### src/rtl/led_sequencer.sv
// rtl/led_sequencer.sv - prescaled LED pattern sequencer (off / shift / flash / ping-pong)
module led_sequencer #(
   parameter int NB_LEDS    = 4,
   parameter int NB_COUNTER = 32,
   parameter int LIMIT_R0   = 2**20,
   parameter int LIMIT_R1   = 2**21,
   parameter int LIMIT_R2   = 2**22,
   parameter int LIMIT_R3   = 2**23
) (
   input  logic               clock,
   input  logic               i_reset,
   input  logic               i_enable,
   input  logic [1:0]         i_speed,
   input  logic               i_dir,
   input  logic [1:0]         i_mode,
   input  logic               i_load,
   output logic [NB_LEDS-1:0] o_led,
   output logic [1:0]         o_mode,
   output logic               o_tick
);

   typedef enum logic [1:0] {
      ST_OFF      = 2'b00,
      ST_SHIFT    = 2'b01,
      ST_FLASH    = 2'b10,
      ST_PINGPONG = 2'b11
   } state_t;

   state_t                state;
   logic [NB_COUNTER-1:0] counter;
   logic [NB_COUNTER-1:0] limit;
   logic [NB_LEDS-1:0]    led;
   logic [NB_LEDS-1:0]    next_led;
   logic [NB_LEDS-1:0]    entry_led;
   logic                  pp_dir;
   logic                  next_pp_dir;
   logic                  tick;
   logic                  step;

   always_comb begin
      limit = NB_COUNTER'(LIMIT_R0);
      case (i_speed)
         2'd0:    limit = NB_COUNTER'(LIMIT_R0);
         2'd1:    limit = NB_COUNTER'(LIMIT_R1);
         2'd2:    limit = NB_COUNTER'(LIMIT_R2);
         default: limit = NB_COUNTER'(LIMIT_R3);
      endcase
   end

   // ">=" rather than "==" so a switch to a faster speed steps at once instead of wrapping
   assign step = i_enable && (counter >= limit - NB_COUNTER'(1));

   always_comb begin
      next_led    = led;
      next_pp_dir = pp_dir;
      case (state)
         ST_OFF:   next_led = '0;
         ST_SHIFT: next_led = i_dir ? {led[0], led[NB_LEDS-1:1]}
                                    : {led[NB_LEDS-2:0], led[NB_LEDS-1]};
         ST_FLASH: next_led = ~led;
         default: begin
            // pp_dir 0 walks toward MSB; flip as the lit bit lands on an end
            if (!pp_dir) begin
               next_led = led << 1;
               if (led[NB_LEDS-2]) next_pp_dir = 1'b1;
            end else begin
               next_led = led >> 1;
               if (led[1]) next_pp_dir = 1'b0;
            end
         end
      endcase
   end

   always_comb begin
      entry_led = '0;
      case (i_mode)
         2'b00:   entry_led = '0;
         2'b10:   entry_led = '1;
         default: entry_led = NB_LEDS'(1);
      endcase
   end

   always_ff @(posedge clock) begin
      if (!i_reset) begin
         state   <= ST_OFF;
         counter <= '0;
         led     <= '0;
         pp_dir  <= 1'b0;
         tick    <= 1'b0;
      end else if (i_load) begin
         state   <= state_t'(i_mode);
         counter <= '0;
         led     <= entry_led;
         pp_dir  <= 1'b0;
         tick    <= 1'b0;
      end else begin
         tick <= 1'b0;
         if (step) begin
            counter <= '0;
            led     <= next_led;
            pp_dir  <= next_pp_dir;
            tick    <= 1'b1;
         end else if (i_enable) begin
            counter <= counter + NB_COUNTER'(1);
         end
      end
   end

   assign o_led  = led;
   assign o_mode = state;
   assign o_tick = tick;

endmodule

### config.mk
export PLATFORM = ihp-sg13g2
export DESIGN_NAME = led_sequencer
export DESIGN_NICKNAME = d
export VERILOG_FILES = /design/src/rtl/led_sequencer.sv
export SDC_FILE = /design/constraint.sdc
export NUM_CORES = 1
export LEC_CHECK = 0
export ABC_AREA = 1
export BUFFER_PORTS_ARGS = -buffer_cell sg13g2_buf_2
export CORE_MARGIN = 20
export CORE_UTILIZATION = 26
export DETAILED_ROUTE_END_ITERATION = 10
export HOLD_SLACK_MARGIN = 0.12
export PLACE_DENSITY_LB_ADDON = 0.25
export SYNTH_ARGS = -nofsm -noshare
export SYNTH_HDL_FRONTEND = slang
export SYNTH_SLANG_ARGS = --single-unit
### constraint.sdc
create_clock -name clock -period 1.6 [get_ports clock]
set_clock_uncertainty 0.1 [all_clocks]
set_input_delay 0.24 -clock clock [delete_from_list [all_inputs] [get_ports clock]]
set_output_delay 0.24 -clock clock [all_outputs]
set_load 0.02 [all_outputs]
==> run summary, run 1 <==
sequential area share after synthesis: 51.0%
Non-Filler Instances: 349
I/O pins: 16
CTS tree: done
Worst R2R Path Depth: 12
placer congestion estimate: 0.474
Total Routed Length: 6060 um
Clock Latency Late Sink: 0.23 ns
critical path launch point: counter[4]
sink of the worst hold path: o_mode[1]
drt initial violations: 80
layout cell share with drive strength beyond 1: 12.6%
cts bufs inserted: 9
Core ar.: 14,200 um^2
CP endpoint kind: register
post-route setup TNS: 0 ns
# port buffers: 15
synth top area cells: dfrbpq_1 (51%), nor2_1 (9.2%), nand2_1 (8.1%), nor3_1 (5.7%), inv_1 (5.2%)
Yosys warning count: 1
CTS sink count: 40
Mapped Area: 3840 um^2
worst vdd rail ir drop: 3.42 mV
nets: 360
Worst Hold Class: input port to register
min cycle time layout: 1.42 ns
Yosys top cell area share: 51.0%
Max Cap Viol: 0
Hold Fails Final Rpt: 0
Reg2Reg Launch Point: counter[4]
critical path type: register to register
vias: 1,774
Worst Hold Path Cells: 3
WL/cell: 17.4 um
worst-path maximum fanout: 4
DP HPWL: 4680 um
leakage: 612 nW
Worst-path clk slew: 0.04 ns
final slew viol count: 0
Via density: 5.08
max-fanout violation count: 0
# diodes: 0
Metal3 Resource Use GR: 5.85%
Tcrit/Tclk final: 89.0%
initial antenna violation count: 0
worst hold margin: 0.169 ns
Power Dens Cells: 417 nW/um^2
DRC errors left: 0
RSZ-0062 raised after global routing: no
DIE WIDTH: 162 um
R2R Setup Slk: 0.18 ns
worst slew pin tran: 0.187 ns
height of the die: 162 um
dpl cell area: 4270 um^2
first drt pass iteration count: 4
number of global-route vias before repair: 1,844
first-pass GRT wire length: 10,000 um
Starting Density: 27.0%
GRT Residual Overflow: 0
R2R Path End: counter[29]
full die area: 26,100 um^2
most frequent cells in the layout: nor2_1 (48), dfrbpq_1 (40), tiehi (40)
Rows: 31
number of synthesized register bits: 40
Hold Path Origin: i_mode[1]
Slew headroom: 92.5%
placed insts: 329
Final ANT Viol Nets: 0
worst path required time: 1.61 ns
Area growth syn-to-layout: 18.3%
Post-Syn Area per Cell: 14.3 um^2
Startpoint Class: register
CTS Buffer Depth: 2
largest net degree at the start of global routing: 9
gate count after technology mapping: 268
largest area contributor in the netlist: dfrbpq_1
total track usage: 3.39%
# setup viols final: 0
root buffer cell: buf_4
# H-tree levels: 3
Fmax: 702 MHz
status: finished clean
design area: 4550 um^2
Metal2 GRT Util: 7.93%
Well-Tap Cells: 0
most common cell after layout, fill and taps aside: nor2_1
GR peak layer: Metal2
Netlist cell types: 26
GR Metal4 Demand/Resource: 0%
total power: 1.90 mW
CP arrival: 1.43 ns
-- state kept, by name, indices dropped and copies added (netlist names) --
name	count
o_led	4
counter	32
o_tick	1
o_mode	2
pp_dir	1
-- worst max path at each step --
stage                              to  slack [ns]  depth (start not counted)
after floorplan           counter[19]        0.29                          8
after global placement     counter[7]         0.1                          9
after detailed placement     o_led[0]        0.06                         12
after CTS                    o_led[0]        0.04                         12
after global routing         o_led[2]       0.005                         13
final                     counter[29]        0.18                         12
-- layout make-up --
type | instances | area [um^2]
fillers | 977 | 9680
flip-flops and latches | 40 | 1960
multi-input cells | 186 | 1630
repair buffers | 36 | 334
tie cells | 40 | 290
inverters | 38 | 209
clock buffers | 9 | 131
-- critical path: stages, from the launching register on --
cell and delay [ns]:
dfrbpq_1 0.21, nand2_1 0.06, nor2b_1 0.08, nand2_1 0.08, nor2_2 0.07, nand3_1 0.12
inv_1 0.06, nand2_2 0.06, nor3_2 0.13, nand2_2 0.09, nor2b_1 0.11, a21oi_1 0.08
nor2_1 0.05
-- cell usage after synthesis --
cell type	number
and4_1	1
nor3_2	3
nand2_1	43
nor4_1	2
o21ai_1	8
nor3_1	24
a21oi_1	16
a21o_1	1
a22oi_1	1
nand4_1	3
inv_1	37
xnor2_1	3
and2_1	2
inv_2	1
tiehi	1
nand2b_1	1
nor2_1	49
buf_8	3
dfrbpq_1	40
nor2b_2	1
a221oi_1	1
nand3_1	11
nor2b_1	11
nor2_2	1
nand2_2	3
nand3b_1	1
-- repair_timing --
action / in CTS / in global routing
hold buffers: 3 / 0
endpoints found under the hold margin: 4 / 0
setup buffers: 0 / 8
endpoints found under the setup margin: 0 / 30
resized for setup: 0 / 9
-- cell families after synthesis --
group                     after synthesis  share of synthesized area (%)
AOI/OAI and AO/OA                      27                           6.65
xor gates and xnor gates                3                           1.13
buffers and inverters                  41                           7.27
DFF                                    40                           51.0
other                                   1                          0.189
and+or+nand+nor                       156                           33.8
-- report_power, final --
group | internal, mW | switching (mW)
Combinational | 0.0362 | 0.0595
Sequential | 1.36 | 0.00806
Clock | 0.206 | 0.223
-- metrics by stage --
step / setup slack (ns) / util (%)
final: 0.176 / 32.0
after global routing: 0.00454 / 32.0
after CTS: 0.0406 / 31.3
after detailed placement: 0.0562 / 30.0
after global placement: 0.0976 / 30.0
after floorplan: 0.293 / -
-- per-layer routing --
metal / share of wire (%) / routed length [um]
Metal4: 0.78 / 47
Metal2: 54 / 3270
Metal5: 0 / 0
Metal3: 45 / 2740
Power figures use the tool's default switching activity.
==> run 2, diff against run 1 <==
MAX_ROUTING_LAYER = Metal4   (was not set)
==> run 2 against run 1 <==
  * Via count up 0.11%
  * Worst setup slack worse by 0.0024 ns
  * Final area unchanged
  * Critical path type unchanged
  * Largest power group unchanged
==> run summary, run 2 (synthesis results as in run 1) <==
status: finished clean
full die area: 26,100 um^2 (unchanged)
number of global-route vias before repair: 1,856 (+0.65%)
worst vdd rail ir drop: 3.42 mV (+0.15%)
Final WS setup: 0.173 ns (-0.00235 ns)
Worst R2R Path Depth: 12 (unchanged)
worst-path maximum fanout: 4 (unchanged)
worst hold margin: 0.167 ns (-0.00115 ns)
DIE WIDTH: 162 um (unchanged)
nets: 360 (unchanged)
Most flops, register: counter
Core ar.: 14,200 um^2 (unchanged)
Rows: 31 (unchanged)
Non-Filler Instances: 349 (unchanged)
DRC errors left: 0 (unchanged)
max FFs per register: 32 (unchanged)
Worst Hold Path Cells: 3 (unchanged)
Critical path buffers and inverters: 1 (unchanged)
slowest CP cell: dfrbpq_1
root buffer cell: buf_4
worst path required time: 1.61 ns (about the same)
Via density: 5.09 (+0.11%)
slowest stage delay, CP: 0.19 ns (-0.02 ns)
WL/cell: 17.4 um (about the same)
Starting Density: 27.0% (unchanged)
Slew headroom: 92.2% (-0.36 points)
final slew viol count: 0 (unchanged)
most common cell after layout, fill and taps aside: nor2_1
vias: 1,776 (+0.11%)
# setup viols final: 0 (unchanged)
Final ANT Viol Nets: 0 (unchanged)
leakage: 612 nW (unchanged)
CTS Buffer Depth: 2 (unchanged)
post-route setup TNS: 0 ns (unchanged)
# H-tree levels: 3 (unchanged)
largest net degree at the start of global routing: 9 (unchanged)
first drt pass iteration count: 5 (+1)
critical path launch point: counter[11]
Power Dens Cells: 417 nW/um^2 (about the same)
Tcrit/Tclk final: 89.2% (+0.15 points)
placed insts: 329 (unchanged)
placer congestion estimate: 0.583 (+23%)
Hold Path Origin: i_mode[1]
Worst Hold Class: input port to register
critical path type: register to register
I/O pins: 16 (unchanged)
CTS sink count: 40 (unchanged)
CP arrival: 1.44 ns (about the same)
Clock Latency Late Sink: 0.23 ns (about the same)
height of the die: 162 um (unchanged)
# diodes: 0 (unchanged)
min cycle time layout: 1.43 ns (+0.00235 ns)
Worst-path clk slew: 0.04 ns (about the same)
initial antenna violation count: 0 (unchanged)
Area growth syn-to-layout: 18.3% (unchanged)
total track usage: 4.72% (+1.3 points)
# port buffers: 15 (unchanged)
worst slew pin tran: 0.197 ns (+0.00913 ns)
worst path cell trace: nand2_1 -> nor2b_1 -> nand2_1 -> nor2_2 -> nand3_1 -> inv_1 -> nand2_2 -> nor3_2 -> nand2_2 -> nor2b_1 -> a21oi_1 -> nor2_1
RSZ-0062 raised after global routing: no
Startpoint Class: register
Well-Tap Cells: 0 (unchanged)
drt initial violations: 51 (-36%)
max-fanout violation count: 0 (unchanged)
cts bufs inserted: 9 (unchanged)
worst slack, placed: 0.0562 ns (unchanged)
Max Cap Viol: 0 (unchanged)
GRT Residual Overflow: 0 (unchanged)
delay-heaviest family, CP: simple AND/OR/NAND/NOR gates
Total Routed Length: 6060 um (about the same)
CP endpoint kind: register
Fmax: 701 MHz (-0.16%)
Reg2Reg Launch Point: counter[11]
CTS tree: done
Hold Fails Final Rpt: 0 (unchanged)
most frequent cells in the layout: nor2_1 (48), dfrbpq_1 (40), tiehi (40)
DP HPWL: 4680 um (unchanged)
layout cell share with drive strength beyond 1: 12.6% (unchanged)
first-pass GRT wire length: 10,000 um (+0.29%)
instance count on the critical path: 12 (unchanged)
[run 2: cell counts in the layout (fill, tap and decap cells not counted)]
No cell type changed its count.
[run 2: per-layer routing]
layer / track usage (%) / routed length (um)
Metal3: 5.85 / 2750
Metal4: 0 / 28
Metal2: 7.95 / 3280
Metal5: - / 0
[run 2: worst min-delay path, delay by kind of cell]
kind | cells | cell delay, ns
AO/OA/AOI/OAI | 2 | 0.16
buffers and inverters | 1 | 0.06
[run 2: power by group]
group	internal, mW	switching [mW]
clock network	0.206	0.223
registers	1.36	0.00795
logic	0.0362	0.0595
total	1.61	0.290
[run 2: final timing paths]
path | end | slack, ns
worst max register to register | counter[29] | 0.17
worst min-delay path | o_mode[1] | 0.17
worst min register to register | counter[19] | 0.20
worst max-delay path | counter[29] | 0.17
[run 2: stage by stage]
stage / cell area, um^2 / utilization (%) / power [mW]
after floorplan: 4130 / - / 1.45
after CTS: 4450 / 31.3 / 1.92
final: 4550 / 32.0 / 1.90
after detailed placement: 4270 / 30.0 / 1.48
after global routing: 4550 / 32.0 / 1.97
after global placement: 4270 / 30.0 / 1.48
[run 2: layout make-up]
type / count / area (um^2)
multi-input combinational: 186 / 1630
timing repair buffer: 36 / 334
tie: 40 / 290
sequential: 40 / 1960
fill: 977 / 9680
clock buffer: 9 / 131
inverter: 38 / 209
[run 2: repair_timing]
action / in CTS / in global routing
endpoints found under the hold margin: 4 / 0
setup buffers: 0 / 8
hold buffers: 3 / 0
resized for setup: 0 / 9
setup endpoints to repair: 0 / 30
==> run 3, diff against run 2 <==
ABC_AREA = not set   (was 1)
==> run 3 against run 2 <==
  * Sequential share of layout area fell by 0.71 points
  * Via count fell by 3.8%
  * Total power fell by 0.51%
  * Critical path depth fell by 5
  * Final cell count fell by 8.0%
  * Flip-flop and latch count did not move
  * Largest cell class unchanged
  * First-iteration DRC count rose by 24%
  * Non-clock buffer count rose by 5
  * Sequential power barely moved
  * Routed wire length rose by 4.7%
  * Largest power group unchanged
==> run summary, run 3 <==
total track usage: 4.94% (+0.23 points)
worst path required time: 1.59 ns (-0.02 ns)
wire length on Metal4: 105 um (+280%)
CTS sink count: 40 (unchanged)
sequential area share after synthesis: 49.6% (-1.4 points)
full die area: 26,700 um^2 (+2.1%)
worst slack, placed: 0.0145 ns (-0.0417 ns)
Worst Hold Path Cells: 3 (unchanged)
WL/cell: 19.8 um (+14%)
delay-heaviest family, CP: simple AND/OR/NAND/NOR gates
Reg2Reg Launch Point: counter[7]
Core ar.: 14,400 um^2 (+1.2%)
Final ANT Viol Nets: 0 (unchanged)
Critical path buffers and inverters: 1 (unchanged)
Worst-path clk slew: 0.04 ns (about the same)
Yosys warning count: 1 (unchanged)
leakage: 620 nW (+1.3%)
Metal2 wire length: 3440 um (+4.8%)
DIE WIDTH: 163 um (+1.0%)
sink of the worst hold path: o_mode[1]
Post-Syn Area per Cell: 16.6 um^2 (+16%)
critical path type: register to register
Worst Hold Class: input port to register
status: finished clean
Final WS setup: 0.123 ns (-0.0503 ns)
CTS Buffer Depth: 2 (unchanged)
cts bufs inserted: 9 (unchanged)
Seq. cell area: 1960 um^2 (+0.19%)
Slew headroom: 90.8% (-1.4 points)
initial antenna violation count: 0 (unchanged)
Multi-input gate area: 1820 um^2 (+12%)
DRC errors left: 0 (unchanged)
Fmax: 677 MHz (-3.4%)
R2R Setup Slk: 0.12 ns (-0.05 ns)
root buffer cell: buf_4
post-synthesis simple-gate area fraction: 28.7% (-5.1 points)
vias: 1,709 (-3.8%)
count leader, synth: nor2_1
Starting Density: 27.4% (+0.41 points)
slowest CP cell: dfrbpq_1
worst-path maximum fanout: 5 (+1)
Worst R2R Path Depth: 7 (-5)
number of synthesized register bits: 40 (unchanged)
# H-tree levels: 3 (unchanged)
design area: 4630 um^2 (+1.9%)
R2R Path End: pp_dir
most frequent CP cell: o21ai_1
max-fanout violation count: 0 (unchanged)
Well-Tap Cells: 0 (unchanged)
Startpoint Class: register
multiplexer share of the synthesized area: 0.919% (+0.92 points)
drt initial violations: 63 (+24%)
Most flops, register: counter
largest area contributor in the netlist: dfrbpq_1
Clock Latency Late Sink: 0.23 ns (about the same)
CP endpoint kind: register
# port buffers: 15 (unchanged)
worst hold margin: 0.146 ns (-0.0211 ns)
dpl cell area: 4380 um^2 (+2.6%)
Netlist cell types: 29 (+12%)
Tcrit/Tclk final: 92.3% (+3.1 points)
min cycle time layout: 1.48 ns (+0.0503 ns)
Metal3 WL: 2800 um (+1.8%)
# setup viols final: 0 (unchanged)
placer congestion estimate: 0.562 (-3.6%)
fraction of synthesized cell area in xor and xnor cells: 11.0% (+9.9 points)
Total Routed Length: 6350 um (+4.7%)
Max Cap Viol: 0 (unchanged)
# diodes: 0 (unchanged)
height of the die: 163 um (+1.0%)
slowest stage delay, CP: 0.24 ns (+0.05 ns)
I/O pins: 16 (unchanged)
most common cell after layout, fill and taps aside: nor2_1
Post-synth top flop: dfrbpq_1
area fraction in compound gates after synthesis: 5.01% (-1.6 points)
layout cell share with drive strength beyond 1: 11.2% (-1.4 points)
worst slew pin tran: 0.231 ns (+0.0343 ns)
largest family of logic cells by synthesized area: simple AND/OR/NAND/NOR gates
gate count after technology mapping: 238 (-11%)
first-pass GRT wire length: 10,600 um (+5.7%)
CP arrival: 1.47 ns (+0.03 ns)
worst path cell trace: nand4_1 -> nor2_2 -> and4_1 -> o21ai_1 -> buf_1 -> or4_1 -> o21ai_1
Mapped Area: 3950 um^2 (+2.7%)
first drt pass iteration count: 4 (-1)
Rows: 31 (unchanged)
CTS tree: done
GRT Residual Overflow: 0 (unchanged)
synth cell count leaders: nor2_1 (46), dfrbpq_1 (40), nand2_1 (18)
Power Dens Cells: 407 nW/um^2 (-2.3%)
Yosys top cell area share: 49.6% (-1.4 points)
post-route setup TNS: 0 ns (unchanged)
Hold Fails Final Rpt: 0 (unchanged)
most frequent cells in the layout: nor2_1 (45), tiehi (40), dfrbpq_1 (38)
synth top area cells: dfrbpq_1 (50%), nor2_1 (8.5%), xnor2_1 (6.2%), xor2_1 (4.8%), nand2_1 (3.3%)
max FFs per register: 32 (unchanged)
Via density: 5.32 (+4.6%)
Hold Path Origin: i_load
Filler cells: 966 (-1.1%)
worst vdd rail ir drop: 4.51 mV (+32%)
final slew viol count: 0 (unchanged)
largest net degree at the start of global routing: 9 (unchanged)
number of global-route vias before repair: 1,763 (-5.0%)
Area growth syn-to-layout: 17.3%
DP HPWL: 4920 um (+5.3%)
nets: 332 (-7.8%)
-- run 3: cell types whose count changed after synthesis, moves of 5 or more --
cell,change
xor2_1,+13
nand2_1,-25
inv_1,-25
nand4_1,+9
nor3_1,-14
nor4_1,+5
xnor2_1,+14
a21oi_1,-8
-- run 3: cells by family after synthesis --
kind of cell	count (synthesis)
AND/OR/NAND/NOR	128
other	1
flip-flops	40
multiplexers	2
XOR/XNOR	30
AO/OA/AOI/OAI	19
buffers and inverters	18
-- run 3: worst min-delay path, cell delays in order --
cell     delay, ns
buf_2         0.10
nand2_1       0.05
a21oi_1       0.05
-- run 3: per-layer routing --
layer	track usage [%]	share of wire, %	vias up
Metal2	8.87	54	718
Metal4	0	1.7	0
Metal5	-	0	-
Metal1	-	-	973
Metal3	5.72	44	18
-- run 3: through the flow --
step / utilization, % / power [mW] / instances
CTS: 31.6 / 1.91 / 316
detailed placement: 30.4 / 1.47 / 304
floorplan: - / 1.45 / 277
finish: 32.2 / 1.89 / 321
global placement: 30.4 / 1.47 / 304
global route: 32.2 / 1.96 / 321
-- run 3: how the worst max path moves through the flow --
stage	startpoint	endpoint	cells past startpoint
after floorplan	counter[12]	o_led[1]	6
after global placement	i_speed[0]	counter[26]	8
after detailed placement	i_speed[0]	counter[8]	8
after CTS	counter[10]	pp_dir	7
after global routing	counter[7]	counter[21]	8
final	counter[7]	pp_dir	7
-- run 3: what timing repair did --
| item | 4_1_cts | 5_1_grt |
|---|---|---|
| pin swaps | 1 | 5 |
| resized for setup | 0 | 7 |
| endpoints found under the setup margin | 2 | 36 |
| hold endpoints to repair | 2 | 0 |
| setup buffers | 1 | 5 |
| hold buffers | 2 | 0 |
-- run 3: layout make-up --
type / instances / share of cell area (%)
clock buffer: 9 / 2.82
inverter: 12 / 1.41
multi-input combinational: 179 / 39.4
sequential: 40 / 42.4
tie: 40 / 6.26
timing repair buffer: 41 / 7.79
-- run 3: power breakdown --
group | switching (mW) | internal [mW]
Sequential | 0.00806 | 1.36
Clock | 0.220 | 0.206
Combinational | 0.0548 | 0.0350
Total | 0.283 | 1.60
